[src/rtl/fb_read_master_if.sv]
// Avalon-MM read port plus show-ahead pixel stream of fb_read_master.
// master: the reader's view; slave: the SRAM/arbiter and pixel-consumer view.
interface fb_read_master_if #(
    parameter int AW = 18,
    parameter int DW = 16
);
    logic          avn_read;
    logic [AW-1:0] avn_address;
    logic          avn_waitrequest;
    logic [DW-1:0] avn_readdata;
    logic [DW-1:0] pix_data;
    logic          pix_valid;
    logic          pix_ready;

    modport master (
        output avn_read, avn_address, pix_data, pix_valid,
        input  avn_waitrequest, avn_readdata, pix_ready
    );

    modport slave (
        input  avn_read, avn_address, pix_data, pix_valid,
        output avn_waitrequest, avn_readdata, pix_ready
    );
endinterface

[src/rtl/fb_read_master.sv]
// Streams FRAME_WORDS SRAM words into a show-ahead FIFO; a read issues only with FIFO space reserved for it.
// Macro FB_READER_STATUS_EN adds sticky underflow/overrun flags with status_clr.
module fb_read_master #(
    parameter int AVN_AW       = 18,
    parameter int AVN_DW       = 16,
    parameter int FRAME_WORDS  = 76800,
    parameter int BASE_ADDR    = 0,
    parameter int FIFO_DEPTH   = 16,
    parameter int READ_LATENCY = 2
) (
    input  logic sys_clk,
    input  logic sys_rst_n,
    input  logic frame_start,
    output logic frame_busy,
`ifdef FB_READER_STATUS_EN
    input  logic status_clr,
    output logic underflow,
    output logic overrun,
`endif
    fb_read_master_if.master bus
);
    localparam int CW = $clog2(FIFO_DEPTH + 1);
    localparam int IW = $clog2(FRAME_WORDS + 1);
    localparam int PW = $clog2(FIFO_DEPTH);

    typedef enum logic [1:0] {IDLE, FETCH, DRAIN} state_e;

    state_e                  state_q, state_d;
    logic [AVN_AW-1:0]       addr_q, addr_d;
    logic [IW-1:0]           issued_q, issued_d;
    logic [CW-1:0]           outst_q, outst_d;
    logic [CW-1:0]           count_q, count_d;
    logic [PW-1:0]           wr_ptr_q, rd_ptr_q;
    logic [READ_LATENCY-1:0] rvld_q;
    logic [AVN_DW-1:0]       mem_q [FIFO_DEPTH];

    logic space_ok, rd_req, accept, push, pop, pix_vld;

    // Outstanding reads count against FIFO space so a return always has a slot.
    assign space_ok = ((CW+1)'(count_q) + (CW+1)'(outst_q)) < (CW+1)'(FIFO_DEPTH);
    assign accept   = rd_req & ~bus.avn_waitrequest;
    assign push     = rvld_q[READ_LATENCY-1];
    assign pix_vld  = (count_q != '0);
    assign pop      = pix_vld & bus.pix_ready;

    assign bus.avn_read    = rd_req;
    assign bus.avn_address = addr_q;
    assign bus.pix_valid   = pix_vld;
    assign bus.pix_data    = pix_vld ? mem_q[rd_ptr_q] : '0;
    assign frame_busy      = (state_q != IDLE);

    always_comb begin
        state_d  = state_q;
        addr_d   = addr_q;
        issued_d = issued_q;
        rd_req   = 1'b0;
        case (state_q)
            IDLE: begin
                if (frame_start) begin
                    state_d  = FETCH;
                    addr_d   = AVN_AW'(BASE_ADDR);
                    issued_d = '0;
                end
            end
            FETCH: begin
                rd_req = space_ok && (issued_q < IW'(FRAME_WORDS));
                if (rd_req && !bus.avn_waitrequest) begin
                    addr_d   = addr_q + AVN_AW'(1);
                    issued_d = issued_q + IW'(1);
                    if (issued_q == IW'(FRAME_WORDS - 1)) state_d = DRAIN;
                end
            end
            DRAIN: begin
                if (outst_q == '0) state_d = IDLE;
            end
            default: state_d = IDLE;
        endcase
    end

    always_comb begin
        outst_d = outst_q;
        count_d = count_q;
        if (accept && !push)      outst_d = outst_q + CW'(1);
        else if (!accept && push) outst_d = outst_q - CW'(1);
        if (push && !pop)         count_d = count_q + CW'(1);
        else if (!push && pop)    count_d = count_q - CW'(1);
    end

    always_ff @(posedge sys_clk or negedge sys_rst_n) begin
        if (!sys_rst_n) begin
            state_q  <= IDLE;
            addr_q   <= AVN_AW'(BASE_ADDR);
            issued_q <= '0;
            outst_q  <= '0;
            count_q  <= '0;
            wr_ptr_q <= '0;
            rd_ptr_q <= '0;
            rvld_q   <= '0;
        end else begin
            state_q  <= state_d;
            addr_q   <= addr_d;
            issued_q <= issued_d;
            outst_q  <= outst_d;
            count_q  <= count_d;
            if (push) wr_ptr_q <= wr_ptr_q + PW'(1);
            if (pop)  rd_ptr_q <= rd_ptr_q + PW'(1);
            // Clearing this on reset is what discards in-flight returns.
            rvld_q[0] <= accept;
            for (int i = 1; i < READ_LATENCY; i++) rvld_q[i] <= rvld_q[i-1];
        end
    end

    always_ff @(posedge sys_clk) begin
        if (push) mem_q[wr_ptr_q] <= bus.avn_readdata;
    end

`ifdef FB_READER_STATUS_EN
    logic underflow_q, overrun_q;

    always_ff @(posedge sys_clk or negedge sys_rst_n) begin
        if (!sys_rst_n) begin
            underflow_q <= 1'b0;
            overrun_q   <= 1'b0;
        end else begin
            if (bus.pix_ready && !pix_vld && frame_busy) underflow_q <= 1'b1;
            else if (status_clr)                          underflow_q <= 1'b0;
            if (frame_start && state_q != IDLE)          overrun_q   <= 1'b1;
            else if (status_clr)                          overrun_q   <= 1'b0;
        end
    end

    assign underflow = underflow_q;
    assign overrun   = overrun_q;
`endif
endmodule

[src/flat_wrapper.sv]
// flat-port wrapper written by rule: the top's interface ports become plain ports
module fb_read_master_flat 
#(
    parameter int AVN_AW       = 18,
    parameter int AVN_DW       = 16,
    parameter int FRAME_WORDS  = 76800,
    parameter int BASE_ADDR    = 0,
    parameter int FIFO_DEPTH   = 16,
    parameter int READ_LATENCY = 2
)
  (sys_clk, sys_rst_n, frame_start, frame_busy, bus_avn_read, bus_avn_address, bus_pix_data, bus_pix_valid, bus_avn_waitrequest, bus_avn_readdata, bus_pix_ready);
  fb_read_master_if #(.AW(18), .DW(16)) bus_i ();
  input  logic sys_clk;
  input  logic sys_rst_n;
  input  logic frame_start;
  output logic frame_busy;
  output wire logic [$bits(bus_i.avn_read)-1:0] bus_avn_read;
  output wire logic [$bits(bus_i.avn_address)-1:0] bus_avn_address;
  output wire logic [$bits(bus_i.pix_data)-1:0] bus_pix_data;
  output wire logic [$bits(bus_i.pix_valid)-1:0] bus_pix_valid;
  input wire logic [$bits(bus_i.avn_waitrequest)-1:0] bus_avn_waitrequest;
  input wire logic [$bits(bus_i.avn_readdata)-1:0] bus_avn_readdata;
  input wire logic [$bits(bus_i.pix_ready)-1:0] bus_pix_ready;
  assign bus_avn_read = bus_i.avn_read;
  assign bus_avn_address = bus_i.avn_address;
  assign bus_pix_data = bus_i.pix_data;
  assign bus_pix_valid = bus_i.pix_valid;
  assign bus_i.avn_waitrequest = bus_avn_waitrequest;
  assign bus_i.avn_readdata = bus_avn_readdata;
  assign bus_i.pix_ready = bus_pix_ready;
  fb_read_master #(.AVN_AW(AVN_AW), .AVN_DW(AVN_DW), .FRAME_WORDS(FRAME_WORDS), .BASE_ADDR(BASE_ADDR), .FIFO_DEPTH(FIFO_DEPTH), .READ_LATENCY(READ_LATENCY)) u_core (.sys_clk(sys_clk), .sys_rst_n(sys_rst_n), .frame_start(frame_start), .frame_busy(frame_busy), .bus(bus_i));
endmodule
[config.mk]
export PLATFORM = ihp-sg13g2
export DESIGN_NAME = fb_read_master_flat
export DESIGN_NICKNAME = d
export VERILOG_FILES = /design/src/rtl/fb_read_master_if.sv /design/src/rtl/fb_read_master.sv /design/src/flat_wrapper.sv
export SDC_FILE = /design/constraint.sdc
export NUM_CORES = 1
export LEC_CHECK = 0
export BUFFER_PORTS_ARGS = -buffer_cell sg13g2_buf_2
export CORE_MARGIN = 20
export CORE_UTILIZATION = 55
export DETAILED_ROUTE_END_ITERATION = 12
export MAX_ROUTING_LAYER = Metal4
export PLACE_DENSITY = 0.81
export SLEW_MARGIN = 5
export SYNTH_ARGS = -nofsm -noshare
export SYNTH_HDL_FRONTEND = slang
export SYNTH_SLANG_ARGS = --single-unit
[constraint.sdc]
create_clock -name sys_clk -period 1.4 [get_ports sys_clk]
set_input_delay 0.14 -clock sys_clk [delete_from_list [all_inputs] [get_ports sys_clk]]
set_output_delay 0.14 -clock sys_clk [all_outputs]
set_load 0.1 [all_outputs]
[ihp-sg13g2_excerpts/config.mk]
# Excerpt of ihp-sg13g2/config.mk
# The design's config.mk overrides what is set with ?=.
export DONT_USE_CELLS += \
sg13g2_lgcp_1 \
sg13g2_sighold \
sg13g2_slgcp_1 \
sg13g2_dfrbp_2
export MIN_ROUTING_LAYER    ?= Metal2
export MAX_ROUTING_LAYER    ?= Metal5
[ihp-sg13g2_excerpts/tech.lef]
# Excerpt of ihp-sg13g2/lef/sg13g2_tech.lef
LAYER Metal1
  TYPE ROUTING ;
  DIRECTION HORIZONTAL ;
  PITCH 0.42 ;
  WIDTH 0.16 ;
END Metal1
LAYER Metal2
  TYPE ROUTING ;
  DIRECTION VERTICAL ;
  PITCH 0.48 ;
  WIDTH 0.20 ;
END Metal2
LAYER Metal3
  TYPE ROUTING ;
  DIRECTION HORIZONTAL ;
  PITCH 0.42 ;
  WIDTH 0.20 ;
END Metal3
LAYER Metal4
  TYPE ROUTING ;
  DIRECTION VERTICAL ;
  PITCH 0.48 ;
  WIDTH 0.20 ;
END Metal4
LAYER Metal5
  TYPE ROUTING ;
  DIRECTION HORIZONTAL ;
  PITCH 0.42 ;
  WIDTH 0.20 ;
END Metal5
# Excerpt of ihp-sg13g2/lef/sg13g2_stdcell.lef
SITE CoreSite
  CLASS CORE ;
  SIZE 0.48 BY 3.78 ;
END CoreSite
[ihp-sg13g2_excerpts/setRC.tcl]
# Excerpt of ihp-sg13g2/setRC.tcl
# kohm/um and pF/um, for estimates until the routed wires are extracted.
set_layer_rc -layer Metal2 -resistance 2.53519E-03 -capacitance 1.69121E-04
set_layer_rc -layer Metal3 -resistance 1.54329E-03 -capacitance 1.82832E-04
set_layer_rc -layer Metal4 -resistance 6.31424E-04 -capacitance 1.66454E-04
set_layer_rc -layer Metal5 -resistance 6.84051E-04 -capacitance 8.57431E-05
set_wire_rc -signal -resistance 2.07259E-03 -capacitance 1.73072E-04
set_wire_rc -clock -resistance 2.48603E-03 -capacitance 1.44812E-04
[ihp-sg13g2_excerpts/cells.lib]
/* An excerpt, not the whole library; the values are those that the flow read. It holds, for a
   selection of cell families, the type with the most total area after synthesis of the first run.
   It also covers part of the worst setup path after layout of the first run. Some of that path's
   arcs have their delay table, in full. Everything else is left out. */
/* ihp-sg13g2/lib/sg13g2_stdcell_typ_1p20V_25C.lib */
library (sg13g2_stdcell_typ_1p20V_25C) {
  delay_model : table_lookup;
  capacitive_load_unit (1,pf);
  leakage_power_unit : "1pW";
  time_unit : "1ns";
  voltage_unit : "1V";
  nom_temperature : 25;
  nom_voltage : 1.2;
  operating_conditions (sg13g2_stdcell_typ_1p20V_25C) {
    process : 1;
    temperature : 25;
    voltage : 1.2;
  }
  lu_table_template (TIMING_DELAY_7x7ds1) {
    variable_1 : input_net_transition;
    variable_2 : total_output_net_capacitance;
  }
  cell (sg13g2_buf_1) {
    area : 7.2576;
    cell_leakage_power : 110.317;
    pin (X) {
      direction : "output";
      function : "A";
    }
    pin (A) {
      direction : "input";
      capacitance : 0.00226339;
    }
  }
  cell (sg13g2_buf_8) {
    area : 23.5872;
    pin (X) {
      direction : "output";
      function : "A";
      timing () {
        related_pin : "A";
        timing_sense : positive_unate;
        timing_type : combinational;
        cell_rise (TIMING_DELAY_7x7ds1) {
          index_1 ("0.0186, 0.0966, 0.174, 0.3294, 0.6408, 1.263, 2.5074");
          index_2 ("0.001, 0.1872, 0.312, 0.5184, 0.864, 1.44, 2.4");
          values ( \
            "0.0558704, 0.128711, 0.172578, 0.244419, 0.365035, 0.565099, 0.898737", \
            "0.0936785, 0.167695, 0.211413, 0.283443, 0.403843, 0.604508, 0.938082", \
            "0.118276, 0.194256, 0.23788, 0.309986, 0.430223, 0.630608, 0.964049", \
            "0.153844, 0.234287, 0.277558, 0.348997, 0.468887, 0.668695, 1.00243", \
            "0.202884, 0.292883, 0.335451, 0.406911, 0.526009, 0.725633, 1.05896", \
            "0.269509, 0.377137, 0.419155, 0.489546, 0.608051, 0.806617, 1.13888", \
            "0.359444, 0.487487, 0.536873, 0.606497, 0.725066, 0.923544, 1.25452" \
          );
        }
      }
    }
    pin (A) {
      direction : "input";
      capacitance : 0.00856578;
    }
  }
  cell (sg13g2_dfrbpq_1) {
    area : 48.9888;
    cell_leakage_power : 510.516;
    pin (Q) {
      direction : "output";
      function : "IQ";
    }
    pin (CLK) {
      direction : "input";
      capacitance : 0.00276968;
    }
    pin (D) {
      direction : "input";
      capacitance : 0.00141962;
    }
    pin (RESET_B) {
      direction : "input";
      capacitance : 0.00508666;
    }
    ff (IQ,IQN) {
      clear : "RESET_B'";
      clocked_on : "CLK";
      next_state : "D";
    }
  }
  cell (sg13g2_dfrbpq_2) {
    area : 50.8032;
    pin (Q) {
      direction : "output";
      function : "IQ";
      timing () {
        related_pin : "CLK";
        timing_sense : non_unate;
        timing_type : rising_edge;
        cell_fall (TIMING_DELAY_7x7ds1) {
          index_1 ("0.0186, 0.0966, 0.174, 0.3294, 0.6408, 1.263, 2.5074");
          index_2 ("0.001, 0.0468, 0.078, 0.1296, 0.216, 0.36, 0.6");
          values ( \
            "0.166796, 0.229169, 0.264228, 0.321604, 0.417295, 0.576601, 0.841756", \
            "0.204373, 0.266674, 0.301771, 0.359087, 0.454836, 0.614001, 0.879566", \
            "0.229688, 0.291984, 0.327085, 0.384473, 0.480137, 0.639458, 0.904642", \
            "0.266348, 0.328652, 0.363775, 0.42114, 0.516847, 0.676008, 0.941281", \
            "0.317347, 0.379652, 0.414753, 0.472102, 0.567793, 0.727, 0.992259", \
            "0.386113, 0.448498, 0.483598, 0.540978, 0.636648, 0.795895, 1.06114", \
            "0.47277, 0.535037, 0.570129, 0.627507, 0.723248, 0.882508, 1.14765" \
          );
        }
      }
    }
    pin (CLK) {
      direction : "input";
      capacitance : 0.00277906;
    }
    pin (D) {
      direction : "input";
      capacitance : 0.00142328;
    }
    pin (RESET_B) {
      direction : "input";
      capacitance : 0.00513072;
    }
    ff (IQ,IQN) {
      clear : "RESET_B'";
      clocked_on : "CLK";
      next_state : "D";
    }
  }
  cell (sg13g2_mux2_1) {
    area : 18.144;
    cell_leakage_power : 246.339;
    pin (X) {
      direction : "output";
      function : "(!S*A0)+(S*A1)";
    }
    pin (A0) {
      direction : "input";
      capacitance : 0.00278055;
    }
    pin (A1) {
      direction : "input";
      capacitance : 0.00288461;
    }
    pin (S) {
      direction : "input";
      capacitance : 0.00505031;
    }
  }
  cell (sg13g2_o21ai_1) {
    area : 9.072;
    pin (Y) {
      direction : "output";
      function : "!((A1+A2)*B1)";
      timing () {
        related_pin : "A2";
        timing_sense : negative_unate;
        timing_type : combinational;
        cell_rise (TIMING_DELAY_7x7ds1) {
          index_1 ("0.0186, 0.0966, 0.174, 0.3294, 0.6408, 1.263, 2.5074");
          index_2 ("0.001, 0.0234, 0.039, 0.0648, 0.108, 0.18, 0.3");
          values ( \
            "0.0584838, 0.216364, 0.323736, 0.501108, 0.797254, 1.29094, 2.11355", \
            "0.0878974, 0.251992, 0.359716, 0.537206, 0.834034, 1.32767, 2.1505", \
            "0.108542, 0.286795, 0.394957, 0.572486, 0.869307, 1.3633, 2.186", \
            "0.138326, 0.351492, 0.466028, 0.646014, 0.942668, 1.43697, 2.25916", \
            "0.182284, 0.454787, 0.590403, 0.787454, 1.09313, 1.58775, 2.4096", \
            "0.246029, 0.602823, 0.773941, 1.01491, 1.36082, 1.8818, 2.7062", \
            "0.341258, 0.812032, 1.03885, 1.34698, 1.78162, 2.39048, 3.28783" \
          );
        }
      }
    }
    pin (A1) {
      direction : "input";
      capacitance : 0.00337155;
    }
    pin (A2) {
      direction : "input";
      capacitance : 0.0033406;
    }
    pin (B1) {
      direction : "input";
      capacitance : 0.00320963;
    }
  }
}
### After elaboration in Yosys (flattened, before gate mapping)

Memories as Yosys holds them, arrays and structs flattened.
Index checks and enable logic that the tools add are counted.

* add/sub/neg operators: 9
* magnitude comparators: 2
* equality and inequality tests: 7
* muxes and demuxes: 19
* bitwise gates (word level): 3
* reductions and logical operators: 19

Operators by type and width (number)
* 18-bit 2-to-1 mux: 2
* 18-bit case mux with 2 select lines: 1
* 17-bit 2-to-1 mux: 2
* 17-bit case mux with 2 select lines: 1
* 5-bit 2-to-1 mux: 4
* 18-bit by 1-bit adder with 18-bit output (second input constant): 1
* 17-bit by 1-bit adder with 17-bit output (second input constant): 1
* 17-bit equality test (second input constant): 1
* 17-bit < comparator (second input constant): 1
* 16-bit 2-to-1 mux: 1
* 5-bit by 1-bit adder with 5-bit output (second input constant): 2
* 5-bit by 1-bit subtractor with 5-bit output (second input constant): 2
* 4-bit by 1-bit adder with 4-bit output (second input constant): 2
* 2-bit 2-to-1 mux: 4
* 2-bit nonzero test: 4
* 5-bit by 5-bit adder with 6-bit output: 1
* 1-bit logical AND: 6
* 6-bit by 5-bit < comparator with 1-bit output (second input constant): 1
* 2-bit by 1-bit != test with 1-bit output (second input constant): 3
* 2-bit case mux with 3 select lines: 1
* 5-bit logical NOT: 1
* 5-bit nonzero test: 1
* 1-bit logical NOT: 4
* 4-bit AND reduction: 1
* other kinds (8): 11

* flip-flop bits (word level): 57
* bits in writable memories: 256
* input bits: 21
* output and inout port bits: 37
* memories: 1

Memories
* u_core.mem_q: words 16, width 16, read ports 1, clocked after Yosys merged registers in 0, wr ports 1, line fb_read_master.sv:35 `logic [AVN_DW-1:0] mem_q [FIFO_DEPTH];`

### Longest topological paths before layout

Gate-level depths: netlist of the first run.

* depth in word-level cells: 9
* gate-level depth with buffers: 9

### Worst setup path after synthesis of the first run

Ideal clock, no wire load.

* path kind: reg2out
* start point: reg u_core.rd_ptr_q[0]
* end point: out bus_pix_data[10]
* data arrival time: 1.646 ns
* data required time: 1.260 ns
* path slack: -0.386 ns
* stages on the path, launching flop included: 6
* buffers on the path: 2
* cells stage by stage: dfrbpq_1 buf_1 buf_1 mux4_1 mux4_1 nor2b_1

* word-level cells in the longest chain between the ends: 2

Ends and longest elaborated chain
* from (decl): line fb_read_master.sv:33 `logic [PW-1:0] wr_ptr_q, rd_ptr_q;`
* from (signal assigned): line fb_read_master.sv:106 `if (pop) rd_ptr_q <= rd_ptr_q + PW'(1);`
* memory read 16 x 16 bit
* 16-bit 2-to-1 mux: line fb_read_master.sv:49 `assign bus.pix_data = pix_vld ? mem_q[rd_ptr_q] : '0;`
* to (decl): line flat_wrapper.sv:19 `output wire logic [$bits(bus_i.pix_data)-1:0] bus_pix_data;`

No other way between the ends.

### Final worst setup path of the first run

* start point: reg u_core.count_q[1]
* end point: reg u_core.addr_q[16], in the netlist u_core.bus.avn_address[16]

* word-level cells in the longest chain between the ends: 6

Ends and longest elaborated chain
* from (decl): line fb_read_master.sv:32 `logic [CW-1:0] count_q, count_d;`
* from (signal assigned): line fb_read_master.sv:104 `count_q <= count_d;`
* 5-bit by 5-bit adder with 6-bit output: line fb_read_master.sv:40 `assign space_ok = ((CW+1)'(count_q) + (CW+1)'(outst_q)) < (CW+1)'(FIFO_DEPTH);`
* 6-bit by 5-bit < comparator with 1-bit output: line fb_read_master.sv:40
* 1-bit logical AND: line fb_read_master.sv:66 `rd_req = space_ok && (issued_q < IW'(FRAME_WORDS));`
* 1-bit logical AND: line fb_read_master.sv:67 `if (rd_req && !bus.avn_waitrequest) begin`
* 2-bit by 1-bit != test with 1-bit output (no line)
* 3-bit AND reduction (no line)
* to (signal assigned): line fb_read_master.sv:92 `addr_q <= AVN_AW'(BASE_ADDR);`
* to (signal assigned): line fb_read_master.sv:101 `addr_q <= addr_d;`
* to (decl): line fb_read_master.sv:29 `logic [AVN_AW-1:0] addr_q, addr_d;`

No other way between the ends.
A chain may end at the register's enable or synchronous reset.

### Cells and area after synthesis of the first run, for the excerpt's cell types

Cells by type
* dfrbpq_1: number 313, total area 15333.5 µm²
* mux2_1: number 257, total area 4663.0 µm²
* buf_1: number 68, total area 493.5 µm²
* o21ai_1: number 16, total area 145.2 µm²
* buf_8: number 3, total area 70.8 µm²
* other types (29): number 363, total area 5889.4 µm²
* all cells: number 1020, total area 26595.3 µm²

### Cell delays on the worst setup path of the routed design of the first run

Extracted parasitics: loads include the wires, and delays are computed at the effective capacitance, not at the whole load.

* path kind: reg2reg
* launch clock arrival: 0.3061 ns

Arcs
* dfrbpq_2: pins CLK -> Q, edges rise -> fall, wire delay to the input 0.0000 ns, input slew 0.0259 ns, load capacitance 0.0165 pF, arc delay 0.1913 ns, output arrival 0.4974 ns
* buf_2: pins A -> X, edges fall -> fall, wire delay to the input 0.0001 ns, input slew 0.0381 ns, load capacitance 0.0111 pF, arc delay 0.0837 ns, output arrival 0.5812 ns
* nor3_2: pins A -> Y, edges fall -> rise, wire delay to the input 0.0001 ns, input slew 0.0299 ns, load capacitance 0.0052 pF, arc delay 0.0922 ns, output arrival 0.6735 ns
* a221oi_1: pins C1 -> Y, edges rise -> fall, wire delay to the input 0.0001 ns, input slew 0.0727 ns, load capacitance 0.0076 pF, arc delay 0.0620 ns, output arrival 0.7355 ns
* a221oi_1: pins A2 -> Y, edges fall -> rise, wire delay to the input 0.0000 ns, input slew 0.0938 ns, load capacitance 0.0088 pF, arc delay 0.2181 ns, output arrival 0.9537 ns
* buf_2: pins A -> X, edges rise -> rise, wire delay to the input 0.0002 ns, input slew 0.1749 ns, load capacitance 0.0254 pF, arc delay 0.1566 ns, output arrival 1.1104 ns
* buf_8: pins A -> X, edges rise -> rise, wire delay to the input 0.0002 ns, input slew 0.0652 ns, load capacitance 0.0208 pF, arc delay 0.0862 ns, output arrival 1.1968 ns
* buf_16: pins A -> X, edges rise -> rise, wire delay to the input 0.0003 ns, input slew 0.0256 ns, load capacitance 0.0959 pF, arc delay 0.0773 ns, output arrival 1.2744 ns
* nand4_1: pins B -> Y, edges rise -> fall, wire delay to the input 0.0008 ns, input slew 0.0365 ns, load capacitance 0.0120 pF, arc delay 0.1656 ns, output arrival 1.4407 ns
* buf_2: pins A -> X, edges fall -> fall, wire delay to the input 0.0001 ns, input slew 0.1722 ns, load capacitance 0.0119 pF, arc delay 0.1360 ns, output arrival 1.5768 ns
* o21ai_1: pins A2 -> Y, edges fall -> rise, wire delay to the input 0.0001 ns, input slew 0.0358 ns, load capacitance 0.0078 pF, arc delay 0.1135 ns, output arrival 1.6905 ns
* a21oi_1: pins A1 -> Y, edges rise -> fall, wire delay to the input 0.0001 ns, input slew 0.1125 ns, load capacitance 0.0045 pF, arc delay 0.0898 ns, output arrival 1.7804 ns

* data arrival time: 1.7804 ns
* data required time: 1.5715 ns
* path slack: -0.2089 ns

==> impl_metrics.ini, run 1 <==
[power]
intPower_mw = 23.2
clkPwrFrac_pct = 24.9
combPwrFrac_pct = 25.4
p_leak_nw = 1160
peakVddDrop_uv = 7610
power.density_nw_per_um2 = 870
power.share.switching_pct = 20.3
p_sw_mw = 5.88
p_seq_share_pct = 49.6

[global_routing]
grt-ovfl-total = 0
grt_antenna_before_repair = 0
grt_pass1_wl_mm = 70.4
grt_usage_pct = 12.3
grt_max_degree = 9
grt_pass1_vias = 9623

[worst_setup_path]
worst-path-max-fanout = 6
crit_family = buffers and inverters
crit_type = flop to flop
required_ns = 1.57
path_cells = buf_2, nor3_2, a221oi_1, a221oi_1, buf_2, buf_8, buf_16, nand4_1, buf_2, o21ai_1, a21oi_1
end_kind = flop
cp_data_arrival_time_ns = 1.78
path_common_cell = buf_2
cp_slowest_stage_delay_ns = 0.22
critPathLaunchType = flop
worstPathBufferInverterCount = 5
cpMaxStageDelayCell = a221oi_1

[clock_network]
root_buffer = buf_8
numCtsBuffers = 49
cts_tree = built
worstSkewPairLatency_ns = 0.31
cts_max_level = 3
clkSinkCount = 313
path_clk_slew_ns = 0.03
clockBufferDepth = 3

[placement]
port_buffers = 57
dp_cells = 1382
place_congestion = 0.618
place_area_sq_um = 30300
hpwlAfterDp_mm = 33.9

[yosys]
yosysMostFrequentCell = dfrbpq_1
synth.distinct_cells = 34
synth_area_sq_um = 26600
ys_top_cells_by_count = 313 x dfrbpq_1, 257 x mux2_1, 80 x mux4_1
synth_warnings = 1
synth.largest_area_cell = dfrbpq_1
ys.flop_type = dfrbpq_1
synth-seq-cells = 313
ys_top_cells_by_area = dfrbpq_1 58%, mux2_1 18%, mux4_1 11%
ys_seq_area_share_pct = 57.7
synth_top_area_share_pct = 57.7
synth_area_per_cell_sq_um = 26.1
synth_cells = 1020

[sta]
finalHoldViolations = 0
tightest_slew_ns = 0.236
max_freq_mhz = 622
fin_crit_sh_pct = 115
min_period_ns = 1.61
setup_viol = 51
rsz0062_at_grt = yes
setup_ws_ns = -0.209
relSlewSlack_pct = 90.6
drv_slew = 0
fin_skew_ns = 0.0124
drv_fanout = 0

[route]
drt.antenna.violating_nets = 0
first_pass_iters = 5
route.detailed.drc = 0
vias = 8962
wl_per_cell_um = 32.0
drtIter0Drc = 449
routed_wl_mm = 46.8
post_drt_via_cell_ratio = 6.13

[status]
status = finished, violations left
violations = negative setup slack

[floorplanning]
start_util_pct = 56.3
ios = 58
taps = 0
die_y_um = 260
rows = 57
die_area_sq_um = 67500
fp.dieW_um = 260
core_area_sq_um = 47300

[layout]
finalNetCount = 1483
synthToLayoutAreaGrowth_pct = 25.4
stdcell_area_sq_um = 33400
drive_gt1_share_pct = 16.8
instances_no_fill = 1462
antenna_cells = 0

[worst_hold_path]
hold_class = input port to flop

[run]
drv_cap = 0
sequential cells by signal, indices dropped and copies added (netlist names):
register and count:
u_core.mem_q 256, u_core.bus.avn_address 18, u_core.issued_q 17, u_core.count_q 5
u_core.outst_q 5, u_core.rd_ptr_q 4, u_core.wr_ptr_q 4, u_core.rvld_q 2
u_core.state_q 2
per-layer routing:
metal	GRT usage [%]	wire length (um)
Metal2	22.4	25800
Metal5	-	0
Metal3	13.8	20000
Metal4	0.127	1080
power by group through the flow:
stage / sequential (mW) / clock (mW) / combinational (mW)
2_1_floorplan: 14.3 / 0 / 5.08
3_3_place_gp: 14.4 / 0 / 6.86
3_5_place_dp: 14.5 / 0 / 6.93
4_1_cts: 14.4 / 7.29 / 7.27
5_1_grt: 14.5 / 7.58 / 7.70
6_report: 14.4 / 7.24 / 7.39
metrics by stage:
| step | power, mW | setup slack [ns] | hold WS [ns] | util (%) | setup TNS (ns) |
|---|---|---|---|---|---|
| 6_report | 29.0 | -0.209 | 0.0491 | 70.6 | -6.08 |
| 5_1_grt | 29.8 | -0.278 | 0.0285 | 70.6 | -9.98 |
| 4_1_cts | 28.9 | -0.198 | 0.00715 | 69.3 | -3.08 |
| 3_5_place_dp | 21.4 | 0.0108 | 0.189 | 64.1 | 0 |
| 3_3_place_gp | 21.3 | 0.0386 | 0.186 | 64.1 | 0 |
| 2_1_floorplan | 19.4 | -0.111 | 0.184 | - | -1.99 |
logic make-up (layout without fill, tap and decap cells):
family,Yosys count,after routing,synth area share [%]
xor+xnor,43,43,2.35
compound gates,38,38,1.44
other cells,1,256,0.0273
flops,313,313,57.7
buf+inv,122,309,3.87
mux,337,337,29.0
simple gates,166,166,5.67
cells in the final DEF (no fill, tap or decap), drive strengths merged, types with 2 or more instances in the layout:
cell,n
dfrbpq,313
buf,294
mux2,257
tiehi,256
mux4,80
nor2,47
xor2,26
nand3,23
nor2b,19
nand4,18
xnor2,17
and2,17
o21ai,16
inv,14
nand2,13
a21oi,13
nor3,8
and4,6
a22oi,5
nand2b,5
and3,4
or3,3
a221oi,2
a21o,2
final cells by class:
class | count | area, sq um
repair buffers | 245 | 3630
multi-input cells | 584 | 10400
fillers | 1856 | 13900
tie cells | 256 | 1860
inverters | 13 | 72.6
flip-flops and latches | 313 | 15400
clock buffers | 50 | 2070
clock inverters | 1 | 5.44
what timing repair did:
item,4_1_cts,5_1_grt
endpoints found under the setup margin,18,103
setup buffers,22,15
hold endpoints to repair,0,1
resized for setup,30,59
hold buffers,0,1
pin swaps,9,24
path summary, 6_finish.rpt:
kind / start / end / slack (ns) / depth (start not counted)
min in group asynchronous: sys_rst_n / u_core.bus.avn_address[11]$_DFFE_PN0P_ / 0.40 / 2
min reg2reg: u_core.rvld_q[0]$_DFF_PN0_ / u_core.rvld_q[1]$_DFF_PN0_ / 0.20 / 0
max: u_core.count_q[1]$_DFFE_PN0P_ / u_core.bus.avn_address[16]$_DFFE_PN0P_ / -0.21 / 11
min: bus_avn_readdata[9] / u_core.mem_q[4][9]$_DFFE_PP_ / 0.05 / 2
max in group asynchronous: sys_rst_n / u_core.issued_q[15]$_DFFE_PN0P_ / 0.53 / 4
max reg2reg: u_core.count_q[1]$_DFFE_PN0P_ / u_core.bus.avn_address[16]$_DFFE_PN0P_ / -0.21 / 11
No activity file was read; power rests on OpenSTA's default activity.
==> inputs of run 2 (changes only) <==
- CORE_UTILIZATION: 55 -> 45
- PLACE_DENSITY: 0.81 -> 0.69
==> impl_metrics.ini, run 2 (synthesis results as in run 1) <==
[worst_setup_path]
reg2reg_from = u_core.outst_q[2]$_DFFE_PN0P_
reg2regPathDepth = 10
critPathLaunchType = flop
required_ns = 1.26
end_kind = output port
rrSetupSlack_ns = -0.07
crit_type = flop to output port
worst-path-max-fanout = 7
r2r_end = u_core.outst_q[3]$_DFFE_PN0P_
cp_data_arrival_time_ns = 1.44

[sta]
setup_viol = 33
setup_ws_ns = -0.183
drv_fanout = 0
relSlewSlack_pct = 86.9
drv_slew = 0
fin_crit_sh_pct = 113
max_freq_mhz = 632
tightest_slew_ns = 0.328
tns_ns = -2.77
fin_skew_ns = 0.00900
rsz0062_at_grt = yes
min_period_ns = 1.58
finalHoldViolations = 0
fin_hold_ws_ns = 0.0474

[route]
wl_metal2_mm = 25.0
wl_metal4_um = 518
drtIter0Drc = 313
drt.antenna.violating_nets = 0
first_pass_iters = 4
route.detailed.drc = 0
vias = 8702
wl_metal3_mm = 20.5
routed_wl_mm = 46.0
wl_per_cell_um = 31.9
post_drt_via_cell_ratio = 6.02

[placement]
dp_cells = 1377
port_buffers = 57
place_congestion = 0.593
hpwlAfterDp_mm = 33.4

[global_routing]
grt_max_degree = 9
grt_antenna_before_repair = 0
grt-ovfl-total = 0
grt_pass1_vias = 9683
grt_pass1_wl_mm = 70.5
grt_usage_pct = 10.4

[layout]
antenna_cells = 0
largest_reg_flops = 256
layout_commonest_cell = dfrbpq_1
synthToLayoutAreaGrowth_pct = 24.4
nFillCells = 2755
drive_gt1_share_pct = 16.5
final_cell_mix = 302 x dfrbpq_1, 257 x mux2_1, 256 x tiehi
largest-register = u_core.mem_q
instances_no_fill = 1445
finalNetCount = 1466

[floorplanning]
fp.dieW_um = 283
start_util_pct = 46.0
rows = 63
core_area_sq_um = 57800
ios = 58
die_y_um = 283
die_area_sq_um = 80100
taps = 0

[status]
status = finished, violations left
violations = negative setup slack

[power]
peakVddDrop_uv = 10600
p_leak_nw = 1820
power.density_nw_per_um2 = 877

[clock_network]
cts_tree = built
cts_max_level = 3
path_clk_slew_ns = 0.03
clockBufferDepth = 3
root_buffer = buf_8
clkSinkCount = 313
numCtsBuffers = 49
worstSkewPairLatency_ns = 0.31

[run]
drv_cap = 0

[worst_hold_path]
hold_class = input port to async pin
run 2: critical path, stage by stage (launching register included):
cell and delay [ns]:
dfrbpq_2 0.22, buf_16 0.10, buf_16 0.08, mux4_1 0.24, mux4_1 0.22, nor2b_2 0.16
buf_16 0.11
run 2: area by class of cell:
class | count | area [sq um] | area share (%)
Sequential cell | 313 | 15400 | 46.4
Multi-Input combinational cell | 584 | 10400 | 31.3
Clock buffer | 50 | 2070 | 6.26
Inverter | 13 | 74.4 | 0.225
Tie cell | 256 | 1860 | 5.62
Clock inverter | 1 | 5.44 | 0.0165
Timing Repair Buffer | 228 | 3360 | 10.2
run 2: metal layers:
| layer | global-route usage (%) | up-vias | part of all wire [%] |
|---|---|---|---|
| Metal4 | 0.0214 | 0 | 1.1 |
| Metal1 | - | 4604 | - |
| Metal3 | 12.3 | 93 | 45 |
| Metal2 | 18.3 | 4005 | 54 |
| Metal5 | - | - | 0 |
run 2: timing repair:
action / 4_1_cts / 5_1_grt
pin swaps: 10 / 17
endpoints found under the hold margin: 0 / 0
setup buffers: 11 / 9
setup endpoints to repair: 18 / 140
gates resized for setup: 39 / 40
hold buffers: 0 / 0
run 2: worst max path at each step:
stage                                              end                      startpoint  slack [ns]  cells past startpoint
after floorplan                       bus_pix_data[10]  u_core.rd_ptr_q[0]$_DFFE_PN0P_       -0.11                      5
after global placement    u_core.mem_q[5][9]$_DFFE_PP_      u_core.rvld_q[1]$_DFF_PN0_        0.03                      5
after detailed placement  u_core.mem_q[5][6]$_DFFE_PP_      u_core.rvld_q[1]$_DFF_PN0_        0.01                      5
after CTS                             bus_pix_data[13]  u_core.rd_ptr_q[0]$_DFFE_PN0P_       -0.22                      6
after global routing                  bus_pix_data[13]  u_core.rd_ptr_q[0]$_DFFE_PN0P_       -0.28                      6
final                                 bus_pix_data[13]  u_core.rd_ptr_q[0]$_DFFE_PN0P_       -0.18                      6
run 2: report_power, final:
group | total [mW] | internal (mW) | switching (mW)
Combinational | 7.39 | 4.61 | 2.78
Sequential | 14.4 | 13.8 | 0.533
Clock | 7.27 | 4.71 | 2.56
run 2: metrics by stage:
step | util, % | cell area [sq um] | worst slack [ns] | power [mW]
after CTS | 56.7 | 32800 | -0.224 | 29.0
final | 57.2 | 33100 | -0.183 | 29.0
after global routing | 57.2 | 33100 | -0.279 | 29.8
after floorplan | - | 28500 | -0.111 | 19.4
after global placement | 52.4 | 30300 | 0.0317 | 21.3
after detailed placement | 52.4 | 30300 | 0.0142 | 21.4
==> inputs of run 3 (changes only) <==
- clock period: 1.4 -> 1.5 ns (I/O delays scaled with it)
==> impl_metrics.ini, run 3 (synthesis results as in run 1) <==
[worst_setup_path]
worst-path-max-fanout = 4
crit_type = flop to output port
path_common_cell = a221oi_1
cp_data_arrival_time_ns = 1.41
end_kind = output port
critPathLaunchType = flop
worstPathBufferInverterCount = 3
cpMaxStageDelayCell = a221oi_1
cp_slowest_stage_delay_ns = 0.22
path_cells = a22oi_1, a221oi_1, a221oi_1, buf_2, buf_8, nor2b_2, buf_16
crit_family = compound AO/OA/AOI/OAI gates
required_ns = 1.35

[layout]
drive_gt1_share_pct = 15.2
largest_reg_flops = 256
final_cell_mix = 303 x dfrbpq_1, 257 x mux2_1, 256 x tiehi
seq_area_sq_um = 15400
finalNetCount = 1459
largest-register = u_core.mem_q
layout_commonest_cell = dfrbpq_1
final_core_util_pct = 56.7
stdcell_area_sq_um = 32800
multiInputGateArea_sq_um = 10300
synthToLayoutAreaGrowth_pct = 23.3
antenna_cells = 0
instances_no_fill = 1438
nFillCells = 2803

[sta]
drv_fanout = 0
rsz0062_at_grt = yes
tightest_slew_ns = 0.283
drv_slew = 0
setup_ws_ns = -0.0641
max_freq_mhz = 639
setup_viol = 17
fin_crit_sh_pct = 104
fin_skew_ns = 0.00728
min_period_ns = 1.56
relSlewSlack_pct = 88.7
finalHoldViolations = 0

[run]
drv_cap = 0

[power]
power_mw = 26.9
p_leak_nw = 1820
peakVddDrop_uv = 12000
power.density_nw_per_um2 = 822

[clock_network]
ctsHoldBuffers = 0
clockBufferDepth = 3
root_buffer = buf_8
cts_tree = built
path_clk_slew_ns = 0.03
clkSinkCount = 313
worstSkewPairLatency_ns = 0.31
cts_max_level = 3
numCtsBuffers = 49

[status]
status = finished, violations left
violations = negative setup slack

[global_routing]
grt_use_metal2_pct = 17.6
top_usage_layer = Metal2
metal3_usage_pct = 12.6
grt_antenna_before_repair = 0
grt_max_degree = 9
grt_pass1_vias = 9640
use_metal4_pct = 0.102
grt_pass1_wl_mm = 70.0
grt_usage_pct = 10.3
grt-ovfl-total = 0

[floorplanning]
die_y_um = 283
rows = 63
taps = 0
ios = 58
start_util_pct = 46.0
core_area_sq_um = 57800
fp.dieW_um = 283
die_area_sq_um = 80100

[placement]
place_area_sq_um = 30100
hpwlAfterDp_mm = 33.1
port_buffers = 57
dp_cells = 1372
preCtsSetupSlack_ns = 0.0644
place_congestion = 0.589

[route]
vias = 8599
drtIter0Drc = 350
drt.antenna.violating_nets = 0
routed_wl_mm = 45.6
first_pass_iters = 4
route.detailed.drc = 0
post_drt_via_cell_ratio = 5.98
wl_per_cell_um = 31.7

[worst_hold_path]
hold_class = input port to flop
[run 3: changes by cell type in the layout (fill, tap and decap cells not counted), sizes merged]
cell	delta
buf	-7
[run 3: per-stage QoR]
step                TNS, ns  hold slack [ns]
floorplan           -0.0116            0.184
finish               -0.647           0.0476
detailed placement        0            0.192
global route          -2.34           0.0185
CTS                   -1.31           0.0194
global placement          0            0.190
[run 3: worst paths after layout]
path                                                     from                                      to  slack [ns]  cells past startpoint
worst max-delay path            u_core.outst_q[2]$_DFFE_PN0P_                            bus_avn_read       -0.06                      7
worst max register to register  u_core.outst_q[2]$_DFFE_PN0P_  u_core.bus.avn_address[17]$_DFFE_PN0P_        0.06                      8
max in group asynchronous                           sys_rst_n              u_core.rvld_q[1]$_DFF_PN0_        0.94                      3
worst min register to register     u_core.rvld_q[0]$_DFF_PN0_              u_core.rvld_q[1]$_DFF_PN0_        0.20                      0
worst min-delay path                     bus_avn_readdata[11]           u_core.mem_q[1][11]$_DFFE_PP_        0.05                      2
min in group asynchronous                           sys_rst_n  u_core.bus.avn_address[15]$_DFFE_PN0P_        0.06                      1
[run 3: per-layer routing]
layer,routed length (um),vias up
Metal2,23900,3931
Metal3,21100,76
Metal5,0,-
Metal1,-,4592
Metal4,534,0
[run 3: what timing repair did]
| action | in CTS | in global routing |
|---|---|---|
| setup buffers | 9 | 7 |
| resized for setup | 36 | 23 |
| pin swaps | 3 | 5 |
| setup endpoints to repair | 19 | 99 |
[run 3: layout make-up]
type / instances / area share (%)
clock inverters: 1 / 0.0166
clock buffers: 50 / 6.32
repair buffers: 221 / 9.45
tie cells: 256 / 5.67
inverters: 13 / 0.216
flip-flops and latches: 313 / 46.8
multi-input cells: 584 / 31.5
[run 3: where the power goes]
| part | switching, mW | internal (mW) |
|---|---|---|
| Clock | 2.36 | 4.40 |
| Combinational | 2.54 | 4.24 |
| Sequential | 0.502 | 12.9 |
| Total | 5.40 | 21.5 |
